This design was run with a modified .lib file in place of the original IHP SG13G2 PDK's. Gate delays, capacitances and power were changed (see the excerpt below), so these are not the results of the original IHP SG13G2. The PDK's .lef, .gds and wire RC files are unchanged.

[src/rtl/mem_rmw_seq.sv]
// CPU byte-lane port to 16-bit word RAM sequencer; byte writes become read-modify-write.
// Ack latency: be00=1, word write=2, read=2+RAM_LAT, byte write=3+RAM_LAT; cpu_busy stalls the CPU, cpu_req while busy is dropped.
module mem_rmw_seq #(
   parameter int AW      = 16,
   parameter int RAM_LAT = 1
) (
   input  logic          clk,
   input  logic          reset,
   input  logic          cpu_req,
   input  logic [AW-1:0] cpu_addr,
   input  logic [1:0]    cpu_be,
   input  logic          cpu_we,
   input  logic [15:0]   cpu_wdata,
   output logic [15:0]   cpu_rdata,
   output logic          cpu_ack,
   output logic          cpu_busy,
   output logic          ram_en,
   output logic          ram_we,
   output logic [AW-2:0] ram_addr,
   output logic [15:0]   ram_wdata,
   input  logic [15:0]   ram_rdata
);

   typedef enum logic [2:0] {S_IDLE, S_READ, S_WAIT, S_WRITE, S_ACK} state_t;

   localparam logic [2:0] LAT_LAST = 3'(RAM_LAT - 1);

   state_t        state_q, state_d;
   logic [2:0]    cnt_q, cnt_d;
   logic [1:0]    be_q, be_d;
   logic          we_q, we_d;
   logic [15:0]   wdata_q, wdata_d;
   logic [15:0]   rdata_q, rdata_d;
   logic          ack_q, ack_d;
   logic          busy_q, busy_d;
   logic          ram_en_q, ram_en_d;
   logic          ram_we_q, ram_we_d;
   logic [AW-2:0] addr_q, addr_d;
   logic [15:0]   ram_wdata_q, ram_wdata_d;
   logic [15:0]   lane_mask;
   logic          unused_addr_lsb;

   assign unused_addr_lsb = cpu_addr[0];
   assign lane_mask       = {{8{be_q[1]}}, {8{be_q[0]}}};

   always_comb begin
      state_d     = state_q;
      cnt_d       = cnt_q;
      be_d        = be_q;
      we_d        = we_q;
      wdata_d     = wdata_q;
      rdata_d     = rdata_q;
      addr_d      = addr_q;
      ram_wdata_d = ram_wdata_q;
      ack_d       = 1'b0;
      ram_en_d    = 1'b0;
      ram_we_d    = 1'b0;
      case (state_q)
         S_IDLE: begin
            if (cpu_req) begin
               be_d    = cpu_be;
               we_d    = cpu_we;
               wdata_d = cpu_wdata;
               addr_d  = cpu_addr[AW-1:1];
               if (cpu_be == 2'b00) begin
                  state_d = S_ACK;
                  ack_d   = 1'b1;
               end else if (cpu_we && cpu_be == 2'b11) begin
                  state_d     = S_WRITE;
                  ram_en_d    = 1'b1;
                  ram_we_d    = 1'b1;
                  ram_wdata_d = cpu_wdata;
               end else begin
                  state_d  = S_READ;
                  ram_en_d = 1'b1;
               end
            end
         end
         S_READ: begin
            state_d = S_WAIT;
            cnt_d   = LAT_LAST;
         end
         S_WAIT: begin
            if (cnt_q != 3'd0) begin
               cnt_d = cnt_q - 3'd1;
            end else if (we_q) begin
               // the merge lands straight in the write-data register
               state_d     = S_WRITE;
               ram_en_d    = 1'b1;
               ram_we_d    = 1'b1;
               ram_wdata_d = (ram_rdata & ~lane_mask) | (wdata_q & lane_mask);
            end else begin
               state_d = S_ACK;
               ack_d   = 1'b1;
               case (be_q)
                  2'b01:   rdata_d = {8'h00, ram_rdata[7:0]};
                  2'b10:   rdata_d = {8'h00, ram_rdata[15:8]};
                  default: rdata_d = ram_rdata;
               endcase
            end
         end
         S_WRITE: begin
            state_d = S_ACK;
            ack_d   = 1'b1;
         end
         default: state_d = S_IDLE;
      endcase
      busy_d = (state_d != S_IDLE);
   end

   always_ff @(posedge clk) begin
      if (reset) begin
         state_q     <= S_IDLE;
         cnt_q       <= 3'd0;
         be_q        <= 2'b00;
         we_q        <= 1'b0;
         wdata_q     <= 16'h0000;
         rdata_q     <= 16'h0000;
         addr_q      <= '0;
         ram_wdata_q <= 16'h0000;
         ack_q       <= 1'b0;
         busy_q      <= 1'b0;
         ram_en_q    <= 1'b0;
         ram_we_q    <= 1'b0;
      end else begin
         state_q     <= state_d;
         cnt_q       <= cnt_d;
         be_q        <= be_d;
         we_q        <= we_d;
         wdata_q     <= wdata_d;
         rdata_q     <= rdata_d;
         addr_q      <= addr_d;
         ram_wdata_q <= ram_wdata_d;
         ack_q       <= ack_d;
         busy_q      <= busy_d;
         ram_en_q    <= ram_en_d;
         ram_we_q    <= ram_we_d;
      end
   end

   assign cpu_rdata = rdata_q;
   assign cpu_ack   = ack_q;
   assign cpu_busy  = busy_q;
   assign ram_en    = ram_en_q;
   assign ram_we    = ram_we_q;
   assign ram_addr  = addr_q;
   assign ram_wdata = ram_wdata_q;

endmodule

[config.mk]
export PLATFORM = ihp-sg13g2
export DESIGN_NAME = mem_rmw_seq
export DESIGN_NICKNAME = d
export VERILOG_FILES = /design/src/rtl/mem_rmw_seq.sv
export SDC_FILE = /design/constraint.sdc
export NUM_CORES = 1
export LEC_CHECK = 0
export ABC_CLOCK_PERIOD_IN_PS = 1550
export BUFFER_PORTS_ARGS = -buffer_cell sg13g2_buf_1
export CAP_MARGIN = 20
export CORE_ASPECT_RATIO = 1.1
export CORE_MARGIN = 24
export CORE_UTILIZATION = 50
export CTS_BUF_LIST = sg13g2_buf_2 sg13g2_buf_4 sg13g2_buf_8
export CTS_CLUSTER_DIAMETER = 80
export DETAILED_ROUTE_END_ITERATION = 10
export GPL_ROUTABILITY_DRIVEN = 0
export LIB_FILES = /design/modified/sg13g2_stdcell_typ_1p20V_25C.lib
export PLACE_DENSITY = 0.81
export SLEW_MARGIN = 20
export SYNTH_ARGS = -nofsm -noshare
export SYNTH_HDL_FRONTEND = slang
export SYNTH_SLANG_ARGS = --single-unit
[constraint.sdc]
create_clock -name clk -period 1.55 [get_ports clk]
set_input_delay 0 -clock clk [delete_from_list [all_inputs] [get_ports clk]]
set_output_delay 0 -clock clk [all_outputs]
set_load 0.03 [all_outputs]
[ihp-sg13g2_excerpts/config.mk]
# From ihp-sg13g2/config.mk (excerpt)
# The design's config.mk overrides what is set with ?=.
export DONT_USE_CELLS += \
sg13g2_lgcp_1 \
sg13g2_sighold \
sg13g2_slgcp_1 \
sg13g2_dfrbp_2
export CORE_MARGIN ?= 17.5
export PLACE_DENSITY ?= 0.65
export MIN_ROUTING_LAYER    ?= Metal2
export MAX_ROUTING_LAYER    ?= Metal5
[ihp-sg13g2_excerpts/tech.lef]
# From ihp-sg13g2/lef/sg13g2_tech.lef (excerpt)
LAYER Metal1
  TYPE ROUTING ;
  DIRECTION HORIZONTAL ;
  PITCH 0.42 ;
  WIDTH 0.16 ;
END Metal1
LAYER Metal2
  TYPE ROUTING ;
  DIRECTION VERTICAL ;
  PITCH 0.48 ;
  WIDTH 0.20 ;
END Metal2
LAYER Metal3
  TYPE ROUTING ;
  DIRECTION HORIZONTAL ;
  PITCH 0.42 ;
  WIDTH 0.20 ;
END Metal3
LAYER Metal4
  TYPE ROUTING ;
  DIRECTION VERTICAL ;
  PITCH 0.48 ;
  WIDTH 0.20 ;
END Metal4
LAYER Metal5
  TYPE ROUTING ;
  DIRECTION HORIZONTAL ;
  PITCH 0.42 ;
  WIDTH 0.20 ;
END Metal5
# From ihp-sg13g2/lef/sg13g2_stdcell.lef (excerpt)
SITE CoreSite
  CLASS CORE ;
  SIZE 0.48 BY 3.78 ;
END CoreSite
[ihp-sg13g2_excerpts/setRC.tcl]
# From ihp-sg13g2/setRC.tcl (excerpt)
# kohm/um and pF/um, for estimates until the routed wires are extracted.
set_layer_rc -layer Metal2 -resistance 2.53519E-03 -capacitance 1.69121E-04
set_layer_rc -layer Metal3 -resistance 1.54329E-03 -capacitance 1.82832E-04
set_layer_rc -layer Metal4 -resistance 6.31424E-04 -capacitance 1.66454E-04
set_layer_rc -layer Metal5 -resistance 6.84051E-04 -capacitance 8.57431E-05
set_wire_rc -signal -resistance 2.07259E-03 -capacitance 1.73072E-04
set_wire_rc -clock -resistance 2.48603E-03 -capacitance 1.44812E-04
[ihp-sg13g2_excerpts/modified/cells.lib]
/* Modified .lib (not the original IHP SG13G2 values) */
/* Excerpt of the modified library that the flow read. It holds, for a selection of cell families,
   the type with the most instances after synthesis of run 1. Some cells of the worst setup path
   after synthesis of run 1 are included. Some of that path's arcs have their delay table, with only
   the index points near the path's slews and loads. Where several tables fit an arc's edges, the
   slowest sets its delay; tables that set no delay on this path are left out. Further tables are
   examples, with their first few index points only. Other cells, attributes and tables are omitted.
   */
/* /design/modified/sg13g2_stdcell_typ_1p20V_25C.lib (modified) */
library (sg13g2_stdcell_typ_1p20V_25C) {
  delay_model : table_lookup;
  capacitive_load_unit (1,pf);
  leakage_power_unit : "1pW";
  time_unit : "1ns";
  voltage_unit : "1V";
  nom_voltage : 1.2;
  power_lut_template (POWER_7x7ds1) {
    variable_1 : input_transition_time;
    variable_2 : total_output_net_capacitance;
  }
  lu_table_template (TIMING_DELAY_7x7ds1) {
    variable_1 : input_net_transition;
    variable_2 : total_output_net_capacitance;
  }
  power_lut_template (passive_POWER_7x1ds1) {
    variable_1 : input_transition_time;
  }
  cell (sg13g2_a21oi_1) {
    area : 9.072;
    cell_leakage_power : 96.1607;
    pin (Y) {
      direction : "output";
      function : "!((A1*A2)+B1)";
      timing () {
        related_pin : "A1";
        timing_sense : negative_unate;
        timing_type : combinational;
        cell_rise (TIMING_DELAY_7x7ds1) {
          index_1 ("0.0186, 0.0966, 0.174");
          index_2 ("0.001, 0.0234");
          values ( \
            "0.0722417, 0.275203", \
            "0.111878, 0.325189", \
            "0.133574, 0.367216" \
          );
        }
      }
    }
    pin (A1) {
      direction : "input";
      capacitance : 0.00265225;
    }
    pin (A2) {
      direction : "input";
      capacitance : 0.00268355;
    }
    pin (B1) {
      direction : "input";
      capacitance : 0.0025329;
    }
  }
  cell (sg13g2_and2_1) {
    area : 9.072;
    cell_leakage_power : 70.1811;
    pin (X) {
      direction : "output";
      function : "(A*B)";
      timing () {
        related_pin : "A";
        timing_sense : positive_unate;
        timing_type : combinational;
        cell_rise (TIMING_DELAY_7x7ds1) {
          index_1 ("0.0186, 0.0966, 0.174");
          index_2 ("0.001, 0.0234, 0.039");
          values ( \
            "0.0702754, 0.143187, 0.189512", \
            "0.104396, 0.17834, 0.224584", \
            "0.126788, 0.201607, 0.248091" \
          );
        }
      }
    }
    pin (A) {
      direction : "input";
      capacitance : 0.00236458;
    }
    pin (B) {
      direction : "input";
      capacitance : 0.00235859;
    }
  }
  cell (sg13g2_buf_1) {
    area : 7.2576;
    cell_leakage_power : 84.9441;
    pin (X) {
      direction : "output";
      function : "A";
    }
    pin (A) {
      direction : "input";
      capacitance : 0.00172018;
    }
  }
  cell (sg13g2_buf_4) {
    area : 14.5152;
    pin (X) {
      direction : "output";
      function : "A";
      timing () {
        related_pin : "A";
        timing_sense : positive_unate;
        timing_type : combinational;
        cell_fall (TIMING_DELAY_7x7ds1) {
          index_1 ("0.0186, 0.0966, 0.174");
          index_2 ("0.001, 0.0936, 0.156");
          values ( \
            "0.0843002, 0.170972, 0.21878", \
            "0.134791, 0.222824, 0.270844", \
            "0.168109, 0.258958, 0.306935" \
          );
        }
      }
    }
    pin (A) {
      direction : "input";
      capacitance : 0.00281363;
    }
  }
  cell (sg13g2_buf_8) {
    area : 23.5872;
    pin (X) {
      direction : "output";
      function : "A";
      timing () {
        related_pin : "A";
        timing_sense : positive_unate;
        timing_type : combinational;
        cell_rise (TIMING_DELAY_7x7ds1) {
          index_1 ("0.0186, 0.0966, 0.174");
          index_2 ("0.001, 0.1872");
          values ( \
            "0.075425, 0.17376", \
            "0.126466, 0.226388", \
            "0.159673, 0.262246" \
          );
        }
      }
    }
    pin (A) {
      direction : "input";
      capacitance : 0.00650999;
    }
  }
  cell (sg13g2_dfrbpq_1) {
    area : 48.9888;
    cell_leakage_power : 290.994;
    pin (Q) {
      direction : "output";
      function : "IQ";
      timing () {
        related_pin : "CLK";
        timing_sense : non_unate;
        timing_type : rising_edge;
        cell_fall (TIMING_DELAY_7x7ds1) {
          index_1 ("0.0186, 0.0966");
          index_2 ("0.001, 0.0234");
          values ( \
            "0.180513, 0.244668", \
            "0.224516, 0.288818" \
          );
        }
      }
    }
    pin (CLK) {
      direction : "input";
      capacitance : 0.00199417;
      internal_power () {
        rise_power (passive_POWER_7x1ds1) {
          index_1 ("0.0186, 0.0966, 0.174");
          values ( \
            "0.00640714, 0.00618309, 0.0061984" \
          );
        }
      }
    }
    pin (D) {
      direction : "input";
      capacitance : 0.00102213;
    }
    pin (RESET_B) {
      direction : "input";
      capacitance : 0.0036624;
    }
    ff (IQ,IQN) {
      clear : "RESET_B'";
      clocked_on : "CLK";
      next_state : "D";
    }
  }
  cell (sg13g2_inv_1) {
    area : 5.4432;
    cell_leakage_power : 38.432;
    pin (Y) {
      direction : "output";
      function : "!(A)";
      timing () {
        related_pin : "A";
        timing_sense : negative_unate;
        timing_type : combinational;
        cell_rise (TIMING_DELAY_7x7ds1) {
          index_1 ("0.0186, 0.0966, 0.174");
          index_2 ("0.001, 0.0234");
          values ( \
            "0.0326979, 0.134986", \
            "0.0633351, 0.202533", \
            "0.0786403, 0.256038" \
          );
        }
      }
    }
    pin (A) {
      direction : "input";
      capacitance : 0.00249468;
    }
  }
  cell (sg13g2_mux2_1) {
    area : 18.144;
    cell_leakage_power : 172.437;
    pin (X) {
      direction : "output";
      function : "(!S*A0)+(S*A1)";
      timing () {
        related_pin : "S";
        timing_sense : negative_unate;
        timing_type : combinational;
        when : "(A0 * !A1)";
        cell_fall (TIMING_DELAY_7x7ds1) {
          index_1 ("0.0186, 0.0966, 0.174");
          index_2 ("0.001, 0.0234");
          values ( \
            "0.176031, 0.259949", \
            "0.21843, 0.302256", \
            "0.245448, 0.329124" \
          );
        }
      }
      internal_power () {
        related_pin : "S";
        rise_power (POWER_7x7ds1) {
          index_1 ("0.0186, 0.0966");
          index_2 ("0.001, 0.0234, 0.039");
          values ( \
            "0.0061722, 0.00643101, 0.00644971", \
            "0.00611009, 0.00635578, 0.00639549" \
          );
        }
      }
    }
    pin (A0) {
      direction : "input";
      capacitance : 0.00278055;
    }
    pin (A1) {
      direction : "input";
      capacitance : 0.00288461;
    }
    pin (S) {
      direction : "input";
      capacitance : 0.00505031;
    }
  }
  cell (sg13g2_nand2_1) {
    area : 7.2576;
    cell_leakage_power : 37.373;
    pin (Y) {
      direction : "output";
      function : "!(A*B)";
      internal_power () {
        related_pin : "B";
        rise_power (POWER_7x7ds1) {
          index_1 ("0.0186, 0.0966, 0.174");
          index_2 ("0.001, 0.0234, 0.039");
          values ( \
            "0.00201406, 0.00216639, 0.00214091", \
            "0.00185655, 0.00202584, 0.0020312", \
            "0.00197667, 0.00196217, 0.00200048" \
          );
        }
      }
    }
    pin (A) {
      direction : "input";
      capacitance : 0.00294365;
    }
    pin (B) {
      direction : "input";
      capacitance : 0.00303768;
    }
  }
  cell (sg13g2_nand3b_1) {
    area : 12.7008;
    pin (Y) {
      direction : "output";
      function : "!(!A_N*B*C)";
      timing () {
        related_pin : "C";
        timing_sense : negative_unate;
        timing_type : combinational;
        cell_fall (TIMING_DELAY_7x7ds1) {
          index_1 ("0.0186, 0.0966");
          index_2 ("0.001, 0.0234");
          values ( \
            "0.0933638, 0.304282", \
            "0.132094, 0.351774" \
          );
        }
      }
    }
    pin (A_N) {
      direction : "input";
      capacitance : 0.00226701;
    }
    pin (B) {
      direction : "input";
      capacitance : 0.00303255;
    }
    pin (C) {
      direction : "input";
      capacitance : 0.00304964;
    }
  }
  cell (sg13g2_nor2_1) {
    area : 7.2576;
    cell_leakage_power : 36.4863;
    pin (Y) {
      direction : "output";
      function : "!(A+B)";
    }
    pin (A) {
      direction : "input";
      capacitance : 0.00218929;
    }
    pin (B) {
      direction : "input";
      capacitance : 0.00210172;
    }
  }
  cell (sg13g2_nor2_2) {
    area : 10.8864;
    pin (Y) {
      direction : "output";
      function : "!(A+B)";
      timing () {
        related_pin : "A";
        timing_sense : negative_unate;
        timing_type : combinational;
        cell_rise (TIMING_DELAY_7x7ds1) {
          index_1 ("0.0186, 0.0966");
          index_2 ("0.001, 0.0234");
          values ( \
            "0.0535767, 0.144436", \
            "0.0853102, 0.186181" \
          );
        }
      }
    }
    pin (A) {
      direction : "input";
      capacitance : 0.00417839;
    }
    pin (B) {
      direction : "input";
      capacitance : 0.00403511;
    }
  }
  cell (sg13g2_o21ai_1) {
    area : 9.072;
    cell_leakage_power : 67.1192;
    pin (Y) {
      direction : "output";
      function : "!((A1+A2)*B1)";
      timing () {
        related_pin : "A1";
        timing_sense : negative_unate;
        timing_type : combinational;
        cell_rise (TIMING_DELAY_7x7ds1) {
          index_1 ("0.0186, 0.0966");
          index_2 ("0.001, 0.0234, 0.039");
          values ( \
            "0.0868939, 0.290715, 0.430279", \
            "0.123953, 0.332842, 0.472774" \
          );
        }
      }
    }
    pin (A1) {
      direction : "input";
      capacitance : 0.0030344;
    }
    pin (A2) {
      direction : "input";
      capacitance : 0.00300654;
    }
    pin (B1) {
      direction : "input";
      capacitance : 0.00288867;
    }
  }
  cell (sg13g2_or3_1) {
    area : 12.7008;
    cell_leakage_power : 79.2499;
    pin (X) {
      direction : "output";
      function : "(A+B+C)";
      timing () {
        related_pin : "A";
        timing_sense : positive_unate;
        timing_type : combinational;
        cell_rise (TIMING_DELAY_7x7ds1) {
          index_1 ("0.0186, 0.0966");
          index_2 ("0.001, 0.0234");
          values ( \
            "0.0916701, 0.18772", \
            "0.149728, 0.246337" \
          );
        }
      }
    }
    pin (A) {
      direction : "input";
      capacitance : 0.00233481;
    }
    pin (B) {
      direction : "input";
      capacitance : 0.00227487;
    }
    pin (C) {
      direction : "input";
      capacitance : 0.00216277;
    }
  }
  cell (sg13g2_tiehi) {
    area : 7.2576;
    cell_leakage_power : 49.3562;
    pin (L_HI) {
      direction : "output";
      function : "1";
    }
  }
  cell (sg13g2_xnor2_1) {
    area : 14.5152;
    cell_leakage_power : 155.814;
    pin (Y) {
      direction : "output";
      function : "!(A^B)";
      timing () {
        related_pin : "A";
        timing_sense : non_unate;
        timing_type : combinational;
        cell_rise (TIMING_DELAY_7x7ds1) {
          index_1 ("0.0186, 0.0966, 0.174");
          index_2 ("0.001, 0.0234");
          values ( \
            "0.0995449, 0.341139", \
            "0.149946, 0.400007", \
            "0.181256, 0.450852" \
          );
        }
      }
    }
    pin (A) {
      direction : "input";
      capacitance : 0.00489096;
    }
    pin (B) {
      direction : "input";
      capacitance : 0.00442683;
    }
  }
}
The following results are with the modified .lib, not the original.
# Word level (Yosys, flattened, before mapping)
# Index checks and enable logic that the tools add are counted.
[classes]
n_addsub = 1
n_eq_ne = 12
mux = 29
bitwise = 6
n_reduce_logical = 11
[op_table]
columns = ["cell", "n"]
rows = [
  ["$mux W16", 5],
  ["$pmux W16 S2", 2],
  ["$and A16 B16 Y16", 2],
  ["$not A16 Y16", 1],
  ["$or A16 B16 Y16", 1],
  ["$mux W3", 5],
  ["$ne A2 B2 Y1 const B", 6],
  ["$pmux W3 S4", 1],
  ["$mux W1", 11],
  ["$eq A3 B2 Y1 const B", 2],
  ["$pmux W3 S2", 1],
  ["$reduce_and A6 Y1", 1],
  ["$reduce_bool A3 Y1", 2],
  ["$eq A2 B2 Y1 const B", 2],
  ["$pmux W1 S2", 2],
  ["$reduce_and A2 Y1", 2],
  ["$reduce_bool A2 Y1", 2],
  ["$eq A3 B1 Y1 const B", 1],
  ["$logic_not A3 Y1", 1],
  ["$pmux W1 S3", 1],
  ["$reduce_and A3 Y1", 1],
  ["$sub A3 B1 Y3 const B", 1],
  ["$eq A2 B1 Y1 const B", 1],
  ["$logic_not A2 Y1", 1],
  ["3 further kinds", 4],
]
[totals]
register_bits = 76
inputBits = 54

# Depth between registers and ports, before layout
# Gate-level depths: netlist of run 1.
[depth]
ltp_word = 7
mapped_depth = 9
depth_no_buf = 5

# Least setup slack after synthesis of run 1
# Ideal clock, no wire load.
[synth_path]
path_type = "flip-flop to flip-flop"
start = "register state_q[2]"
end = "register ram_wdata_q[10], in the netlist ram_wdata[10]"
setup_time_ps = 148
arrival_time_ps = 1401
required_ps = 1402
slack_ps = 1
path_stages_with_launch = 10
n_path_buf = 4
cell_sequence = "dfrbpq_1 buf_4 nor2_2 nand3b_1 buf_4 o21ai_1 buf_8 buf_8 mux2_1 nor2b_1"
[synth_between]
elab_chain_cells = 3
elab_cells_between_ends = 10
classes_between = "6 x eq/ne; 1 x mux; 3 x reduce/logical"
[synth_rtl]
columns = ["element", "line_no", "source"]
rows = [
  ["start: declaration", "28", "state_t state_q, state_d;"],
  ["start signal: assignment", "126", "state_q <= state_d;"],
  ["$eq A3 B2 Y1 or $logic_not A3 Y1 (tied branches)", "58", "case (state_q)"],
  ["$ne A2 B2 Y1 (no source line) or $reduce_bool A2 Y1 (tied branches)", "-", ""],
  ["$reduce_and A6 Y1 (no source line)", "-", ""],
  ["end signal: assignment", "133", "ram_wdata_q <= ram_wdata_d;"],
  ["end: declaration", "39", "logic [15:0] ram_wdata_q, ram_wdata_d;"],
]
# Parallel ways exist; a longest one is shown, timed or not.
# A chain may end at the register's enable or synchronous reset.

# Worst setup path in the final report of run 1
[layout_path]
start = "register state_q[0]"
end = "register rdata_q[15], in the netlist cpu_rdata[15]"
[layout_between]
elab_chain_cells = 2
[layout_rtl]
columns = ["element", "line_no", "source"]
rows = [
  ["$eq A3 B2 Y1", "58", ""],
  ["$reduce_and A3 Y1 (no source line)", "-", ""],
  ["end signal: assignment", "131", "rdata_q <= rdata_d;"],
  ["end: declaration", "33", "logic [15:0] rdata_q, rdata_d;"],
]
# No other way between the ends.

# Cells and area after synthesis of run 1, for the excerpt's cell types
[synth_cell_usage]
columns = ["cell", "n", "total_area_um2"]
rows = [
  ["nand2_1", 79, 573.4],
  ["dfrbpq_1", 76, 3723.1],
  ["mux2_1", 56, 1016.1],
  ["a21oi_1", 51, 462.7],
  ["buf_1", 20, 145.2],
  ["nor2_1", 20, 145.2],
  ["o21ai_1", 7, 63.5],
  ["inv_1", 4, 21.8],
  ["buf_8", 3, 70.8],
  ["buf_4", 3, 43.5],
  ["xnor2_1", 1, 14.5],
  ["nand3b_1", 1, 12.7],
  ["or3_1", 1, 12.7],
  ["nor2_2", 1, 10.9],
  ["and2_1", 1, 9.1],
  ["tiehi", 1, 7.3],
  ["other types (10)", 54, 517.1],
  ["total", 379, 6849.3],
]

# Cell delays on the worst setup path before layout of run 1
# Ideal clock, no wire load.
[synth_path_start]
path_type = "flip-flop to flip-flop"
launch_clk_at_ns = 0.0000
[synth_arcs]
columns = ["cell", "pins", "edge_in_out", "input_slew_ns", "output_load_pF", "arc_delay_ns"]
rows = [
  ["dfrbpq_1", "CLK to Q", "rise to fall", 0.0000, 0.0027, 0.1749],
  ["buf_4", "A to X", "fall to fall", 0.0226, 0.0206, 0.1052],
  ["nor2_2", "A to Y", "fall to rise", 0.0415, 0.0095, 0.0986],
  ["nand3b_1", "C to Y", "rise to fall", 0.0852, 0.0027, 0.1429],
  ["buf_4", "A to X", "fall to fall", 0.0841, 0.0197, 0.1444],
  ["o21ai_1", "A1 to Y", "fall to rise", 0.0433, 0.0066, 0.1501],
  ["buf_8", "A to X", "rise to rise", 0.1397, 0.0474, 0.1702],
  ["buf_8", "A to X", "rise to rise", 0.0564, 0.0459, 0.1240],
  ["mux2_1", "S to X", "rise to fall", 0.0507, 0.0016, 0.1958],
  ["nor2b_1", "B_N to Y", "fall to fall", 0.0435, 0.0010, 0.0947],
]
[synth_capture]
arrival_time_ns = 1.4010
required_ns = 1.4024
slack_ns = 0.0014

The following results are with the modified .lib, not the original.
==> impl_metrics.tcl, run 1 <==
set metrics [dict create \
    outcome "complete, but fails checks" \
    violations "max-fanout violations" \
    htreeDepth 4 \
    endpoint_kind "flip-flop" \
    critPathMaxFanout 6 \
    viasPerCell 5.370 \
    grt_pass1_vias 3621 \
    worst_pin_slew_ns 0.3390 \
    ys_warn_count 1 \
    hp-class "in -> reg" \
    cpMaxStageDelayCell "nor3_2" \
    overflow 0 \
    yosysSeqAreaShare_pct 54.36 \
    area_delta_synth_final_pct 42.97 \
    pin_count 105 \
    vias 3560 \
    holdWs_ns 0.02335 \
    antennaDiodeCount 0 \
    finalCriticalPeriod_ns 1.509 \
    cts_made_buffers 17 \
    placed_cells 584 \
    path_cells "nor2_2 -> buf_1 -> nand2_2 -> nor3_2 -> buf_8 -> nand3_1 -> a21oi_1" \
    start_util_pct 52.49 \
    place_ws_ns -0.1342 \
    p_leak_nw 215.5 \
    track_usage_pct 8.216 \
    clk_latency_ns 0.42 \
    hpwl_mm 12.18 \
    core-area_um2 13050 \
    die_w_um 159.6 \
    cts_tree "done" \
    cp-start-kind "flip-flop" \
    syn_avg_cell_area_um2 18.07 \
    hold_viol 0 \
    max_stage_delay_ns 0.27 \
    yosysTopAreaCell "dfrbpq_1" \
    ys_types 26 \
    timing.max_cap.violations 0 \
    rows 31 \
    drcViolationCount 0 \
    port_buffers 103 \
    ys_ff_latch 76 \
    first_pass_iters 4 \
    fmax_mhz 662.7 \
    synthCells 379 \
    drv_slew 0 \
    setup_violations 0 \
    synth_area_um2 6849 \
    final.setup.worst_slack_ns 0.04092 \
    fin_nets 715 \
    critPathArrivalTime_ns 1.76 \
    grt_antenna_before_repair 0 \
    peakVddDrop_mv 4.000 \
    rsz0062_at_grt "true" \
    required_ns 1.80 \
    synthDominantCellAreaShare_pct 54.36 \
    synth_area_leaders "dfrbpq_1 54%, mux2_1 15%, nand2_1 8.4%" \
    fin_crit_sh_pct 97.36 \
    die_y_um 170.8 \
    slew_headroom_pct 86.48 \
    setup-tns-final_ns 0 \
    finalClockSkew_ns 0.004195 \
    nWellTaps 0 \
    cts_buffer_depth 2 \
    multi_input_area_um2 2849 \
    grt_max_degree 17 \
    dieArea_um2 27250 \
    final_layout_size_suffix_gt1_share_pct 8.597 \
    path_clk_slew_ns 0.04 \
    grt_pass1_wl_mm 25.08 \
    fin_cells 663 \
    crit_type "reg -> reg" \
    ff_latch_area_um2 3723 \
    fillers 537 \
    clock-sinks 76 \
    wl_mm 16.56 \
    antenna_left 0 \
    wire_per_inst_um 24.98 \
    clock-root-buffer "buf_4" \
    drt_iter0_drc 199 \
    fanout_violations 1 \
    powerDensity_nw_per_um2 309.4 \
]
==> critical path: cells and delay by family (launching register included) <==
family	cells	cell delay, ns
simple gates	4	0.65
compound gates	1	0.16
buf+inv	2	0.33
flops	1	0.22
==> repair_timing <==
item                                    in CTS  in global routing
setup buffers                                3                 11
resized for setup                           11                 30
hold buffers                                45                  0
pin swaps                                    5                 10
endpoints found under the hold margin       45                  0
endpoints found under the setup margin      32                 62
==> state kept, by name, indices dropped and copies added, names as in the netlist <==
name,flops
ram_en,1
wdata_q,16
cnt_q,3
ram_addr,15
state_q,3
cpu_rdata,16
cpu_busy,1
ram_wdata,16
we_q,1
cpu_ack,1
be_q,2
ram_we,1
==> logic make-up (layout without fill, tap and decap cells) <==
kind of cell	after synthesis	after routing	synth area share, %
and+or+nand+nor	152	152	18.01
DFF	76	76	54.36
muxes	56	56	14.83
other	1	76	0.1060
buffers and inverters	34	243	4.636
AOI/OAI and AO/OA	59	59	7.841
xor gates and xnor gates	1	1	0.2119
==> synth_stat cells <==
library cell / instances
and2_1: 1
buf_8: 3
buf_1: 20
tiehi: 1
buf_4: 3
nor2_2: 1
inv_1: 4
nor3_2: 2
nand4_1: 2
a22oi_1: 1
buf_2: 4
nand3b_1: 1
nand2b_1: 5
nor4_1: 4
xnor2_1: 1
mux2_1: 56
nand3_1: 9
nand2_1: 79
dfrbpq_1: 76
a21oi_1: 51
or3_1: 1
o21ai_1: 7
nor2b_1: 16
or2_1: 1
nor3_1: 10
nor2_1: 20
==> worst paths after layout <==
check                    start             to  slack (ns)  cells after the start
setup reg to reg    state_q[0]  cpu_rdata[15]        0.04                      7
hold / removal    ram_rdata[1]   cpu_rdata[1]        0.02                      4
setup / recovery    state_q[0]  cpu_rdata[15]        0.04                      7
hold reg to reg    ram_addr[6]    ram_addr[6]        0.39                      2
==> metal layers <==
| metal | share of wire, % | vias to the layer above | wire [um] | track usage (%) |
|---|---|---|---|---|
| Metal5 | 0 | - | 0 | 0 |
| Metal4 | 3.8 | 0 | 637 | 0 |
| Metal3 | 39 | 122 | 6492 | 11.85 |
| Metal2 | 57 | 1612 | 9434 | 22.36 |
| Metal1 | - | 1826 | - | - |
==> through the flow <==
stage | util [%] | cell area (um2) | power (mW)
2_1_floorplan | - | 7394 | 1.939
3_3_place_gp | 63.43 | 8277 | 2.061
3_5_place_dp | 63.43 | 8277 | 2.078
4_1_cts | 72.82 | 9502 | 3.010
5_1_grt | 75.04 | 9792 | 3.192
6_report | 75.04 | 9792 | 3.030
==> cell type report <==
class | instances | area share [%]
Clock buffer | 21 | 4.373
Sequential cell | 76 | 38.02
Timing Repair Buffer | 218 | 22.66
Multi-Input combinational cell | 268 | 29.09
Inverter | 4 | 0.2223
Tie cell | 76 | 5.633
==> cells in the final DEF (no fill, tap or decap), types with 15 or more instances in the layout <==
master and count:
a21oi_1 50, buf_1 147, buf_2 18, buf_8 22, dfrbpq_1 76, dlygate4sd3_1 45
mux2_1 56, nand2_1 78, nor2_1 20, nor2b_1 15, tiehi 76
==> report_power, final <==
group	internal, mW	total [mW]	switching (mW)
sequential	1.61	1.64	0.0335
combinational	0.196	0.500	0.304
clock	0.464	0.885	0.421
(Power assumes the default switching activity.)
==> run 2: changes to the inputs <==
ABC_CLOCK_PERIOD_IN_PS = 1230   (was 1550)
SKIP_CTS_REPAIR_TIMING = 1   (was not set)
SKIP_LAST_GASP = 1   (was not set)
clock period = 1.23 ns   (was 1.55 ns; I/O delays follow)
The following results are with the modified .lib, not the original.
==> run 2 against run 1 <==
Against the previous run:
- the run ends with max-fanout violations, negative setup slack unresolved
- clock power grew 27%
- register-to-register slack lost 0.49 ns
- non-clock buffer count grew 6
- cell area shrank 1.1%
- critical path type unchanged
- largest cell class unchanged
==> impl_metrics.tcl, run 2 (synthesis gave the netlist of run 1 again) <==
set metrics [dict create \
    antennaDiodeCount 0 \
    rsz0062_at_grt "true" \
    fin_nets 721 \
    vias 3612 \
    drt_iter0_drc 213 \
    p_leak_nw 217.9 \
    fin_crit_sh_pct 136.3 \
    cts_tree "done" \
    clock-root-buffer "buf_4" \
    critPathMaxFanout 4 \
    wire_per_inst_um 26.44 \
    area_delta_synth_final_pct 41.40 \
    port_buffers 103 \
    clock-sinks 76 \
    hp-class "in -> reg" \
    core-area_um2 13050 \
    path_clk_slew_ns 0.05 \
    powerDensity_nw_per_um2 395.6 \
    die_w_um 159.6 \
    rows 31 \
    placed_cells 598 \
    setup_violations 74 \
    cp-start-kind "flip-flop" \
    hold_viol 0 \
    fmax_mhz 596.6 \
    final_area_um2 9685 \
    power_mw 3.832 \
    grt_antenna_before_repair 0 \
    clk_latency_ns 0.42 \
    p_int_mw 2.850 \
    peakVddDrop_mv 7.173 \
    mostFrequentLayoutCell "buf_1" \
    fanout_violations 1 \
    cts_buffer_depth 2 \
    timing.max_cap.violations 0 \
    worst_pin_slew_ns 0.3164 \
    final_layout_size_suffix_gt1_share_pct 9.268 \
    worst-r2r-setup-slack_ns -0.45 \
    dpl_cell_area_um2 8401 \
    holdWs_ns 0.008216 \
    final.setup.worst_slack_ns -0.4461 \
    grt_pass1_vias 3415 \
    p_switching_mw 0.9813 \
    required_ns 1.51 \
    finalClockSkew_ns 0.005997 \
    fillers 538 \
    endpoint_kind "flip-flop" \
    hold_path_depth 4 \
    first_pass_iters 4 \
    track_usage_pct 7.756 \
    htreeDepth 4 \
    setup-tns-final_ns -19.41 \
    dieArea_um2 27250 \
    viasPerCell 5.399 \
    grt_max_degree 17 \
    outcome "complete, but fails checks" \
    crit_type "reg -> reg" \
    drv_slew 0 \
    wl_mm 17.69 \
    critPathArrivalTime_ns 1.96 \
    violations "max-fanout violations, negative setup slack" \
    finalCriticalPeriod_ns 1.676 \
    antenna_left 0 \
    nWellTaps 0 \
    start_util_pct 52.49 \
    power_frac_seq_pct 54.1 \
    die_y_um 170.8 \
    cts_made_buffers 17 \
    pin_count 105 \
    combPwrFrac_pct 16.5 \
    final_cell_mix "150 x buf_1, 79 x nand2_1, 76 x tiehi, 75 x dfrbpq_1, 56 x mux2_1" \
    fin_cells 669 \
    overflow 0 \
    drcViolationCount 0 \
    grt_pass1_wl_mm 23.43 \
    r2r_cells 6 \
    slew_headroom_pct 87.38 \
    hpwl_mm 12.77 \
    switching_share_pct 25.61 \
    clockPowerShare_pct 29.3 \
]
==> run 2: changes by cell type in the layout (fill, tap and decap cells not counted), sizes merged <==
| cell | delta |
|---|---|
| buf | +8 |
| dlygate4sd3 | -2 |
==> run 2: critical path, stage by stage, from the launching register on <==
cell and delay (ns):
dfrbpq_1 0.21, nor3_2 0.15, nand4_1 0.30, o21ai_1 0.25, buf_2 0.27, mux2_1 0.24, nor2b_2 0.12
==> run 2: worst paths after layout <==
| check | start | end |
|---|---|---|
| setup / recovery | cnt_q[0] | ram_wdata[7] |
| hold / removal | ram_rdata[6] | cpu_rdata[6] |
| setup reg to reg | cnt_q[0] | ram_wdata[7] |
| hold reg to reg | cpu_rdata[7] | cpu_rdata[7] |
==> run 2: layout make-up <==
type | count | area, um2 | share of cell area (%)
Inverter | 4 | 23.59 | 0.2435
Multi-Input combinational cell | 268 | 2830 | 29.22
Sequential cell | 76 | 3725 | 38.46
Clock buffer | 21 | 428.2 | 4.421
Tie cell | 76 | 551.6 | 5.695
Timing Repair Buffer | 224 | 2126 | 21.96
==> run 2: metrics by stage <==
step / utilization (%) / setup WS (ns)
6_report: 74.22 / -0.4461
5_1_grt: 74.22 / -0.5960
4_1_cts: 67.66 / -0.4597
3_5_place_dp: 64.38 / -0.4348
3_3_place_gp: 64.38 / -0.3019
2_1_floorplan: - / -0.2770
==> run 2: power by group through the flow <==
stage	Sequential [mW]	Combinational, mW	Clock, mW
floorplan	2.16	0.289	0
global placement	2.09	0.519	0
detailed placement	2.10	0.534	0
CTS	2.07	0.538	1.14
global route	2.08	0.703	1.24
finish	2.07	0.633	1.12
==> run 2: routing by layer <==
layer,vias up,routed length [um],GRT usage [%]
Metal1,1840,-,-
Metal2,1611,9599,19.78
Metal3,161,7168,12.07
Metal4,0,918,0.1511
Metal5,-,0,0
==> run 3: changes to the inputs <==
ABC_CLOCK_PERIOD_IN_PS = 1850   (was 1230)
CORE_UTILIZATION = 55   (was 50)
PLACE_DENSITY = 0.85   (was 0.81)
SETUP_SLACK_MARGIN = 0.15   (was not set)
clock period = 1.85 ns   (was 1.23 ns; I/O delays follow)
The following results are with the modified .lib, not the original.
==> run 3 against run 2 <==
Against the previous run:
- the flow finishes with violations (max-fanout violations)
- routed wire length fell by 5.1%
- global-route usage rose by 0.50 points
- highest routed layer is now Metal5
- sequential power decreased by 33%
- sequential share of layout area up 0.98 points
- largest cell class unchanged
- core utilization rose by 4.3 points
- worst setup slack better by 0.63 ns
==> impl_metrics.tcl, run 3 (synthesis gave the netlist of run 1 again) <==
set metrics [dict create \
    timing.max_cap.violations 0 \
    powerDensity_nw_per_um2 266.6 \
    pin_count 105 \
    die_y_um 165.0 \
    fin_nets 692 \
    final_layout_size_suffix_gt1_share_pct 6.875 \
    setup-tns-final_ns 0 \
    hpwl_mm 12.44 \
    peakVddDrop_mv 5.780 \
    mostFrequentLayoutCell "buf_1" \
    final_cell_mix "134 x buf_1, 78 x nand2_1, 76 x dfrbpq_1, 76 x tiehi, 56 x mux2_1" \
    vias 3501 \
    clk_latency_ns 0.42 \
    fin_crit_sh_pct 90.23 \
    overflow 0 \
    nWellTaps 0 \
    drt_iter0_drc 219 \
    endpoint_kind "flip-flop" \
    hold_viol 0 \
    crit_type "reg -> reg" \
    wl_mm 16.79 \
    fanout_violations 1 \
    p_leak_nw 177.2 \
    cts_tree "done" \
    viasPerCell 5.470 \
    htreeDepth 4 \
    worst_pin_slew_ns 0.6158 \
    port_buffers 103 \
    area_delta_synth_final_pct 37.83 \
    clock-root-buffer "buf_4" \
    combPwrFrac_pct 15.8 \
    die_w_um 154.4 \
    cts_made_buffers 17 \
    wire_per_inst_um 26.23 \
    dieArea_um2 25480 \
    clock-sinks 76 \
    finalClockSkew_ns 0.005236 \
    rows 30 \
    violations "max-fanout violations" \
    cts_buffer_depth 2 \
    hp-class "in -> reg" \
    required_ns 2.09 \
    fmax_mhz 599.1 \
    drcViolationCount 0 \
    critPathArrivalTime_ns 1.91 \
    drv_slew 0 \
    start_util_pct 56.94 \
    antennaDiodeCount 0 \
    clockPowerShare_pct 29.3 \
    grt_pass1_wl_mm 22.80 \
    p_int_mw 1.885 \
    cp-start-kind "flip-flop" \
    critPathMaxFanout 8 \
    slew_headroom_pct 75.44 \
    finalCriticalPeriod_ns 1.669 \
    holdWs_ns 0.006081 \
    path_clk_slew_ns 0.04 \
    grt_antenna_before_repair 0 \
    track_usage_pct 8.252 \
    first_pass_iters 4 \
    rsz0062_at_grt "true" \
    power_frac_seq_pct 54.8 \
    final_area_um2 9440 \
    grt_max_degree 17 \
    switching_share_pct 25.10 \
    grt_pass1_vias 3280 \
    core-area_um2 12030 \
    outcome "complete, but fails checks" \
    fillers 460 \
    setup_violations 0 \
    antenna_left 0 \
    dpl_cell_area_um2 8168 \
    p_switching_mw 0.6317 \
]
run 3: cell count changes in the layout (fill, tap and decap cells not counted), moves of 2 or more:
cell,before,now
nor2b_1,14,16
buf_1,150,134
dlygate4sd3_1,43,45
buf_2,30,16
nor2b_2,2,0
run 3: worst paths after layout:
check                     start       endpoint  slack (ns)  depth (start not counted)
setup / recovery     state_q[0]   ram_addr[13]        0.18                          7
hold / removal    ram_rdata[15]  cpu_rdata[15]       0.006                          3
setup reg to reg     state_q[0]   ram_addr[13]        0.18                          7
hold reg to reg    cpu_rdata[7]   cpu_rdata[7]        0.39                          2
run 3: area by class of cell:
cell class	instances	area, um2	area share [%]
sequential	76	3723	39.44
multi-input combinational	268	2823	29.91
timing repair buffer	195	1892	20.05
tie	76	551.6	5.843
clock buffer	21	428.2	4.536
inverter	4	21.77	0.2306
run 3: critical path: stages (launching register included):
cell and delay [ns]:
dfrbpq_1 0.29, nor2_2 0.11, nand3b_1 0.11, buf_1 0.22
buf_4 0.24, buf_2 0.19, nand2_1 0.16, a21oi_1 0.18
run 3: power by group through the flow:
stage / Clock, mW / Sequential [mW] / Combinational (mW)
after CTS: 0.756 / 1.38 / 0.345
after global placement: 0 / 1.39 / 0.330
final: 0.738 / 1.38 / 0.399
after floorplan: 0 / 1.44 / 0.188
after detailed placement: 0 / 1.40 / 0.343
after global routing: 0.826 / 1.38 / 0.441
run 3: per-stage QoR:
step | worst slack [ns] | util, % | std cells | total power, mW
after floorplan | 0.3014 | - | 454 | 1.625
after global placement | 0.2016 | 67.90 | 570 | 1.721
after detailed placement | 0.1440 | 67.90 | 570 | 1.739
after CTS | 0.1172 | 71.46 | 591 | 2.479
after global routing | 0.08705 | 78.48 | 640 | 2.652
final | 0.1807 | 78.48 | 640 | 2.516
run 3: routing by layer:
layer | routed length, um | track usage (%) | up-vias
Metal5 | 73 | 0 | -
Metal4 | 1027 | 0.2016 | 10
Metal3 | 6832 | 12.63 | 140
Metal2 | 8851 | 21.30 | 1570
Metal1 | - | - | 1781
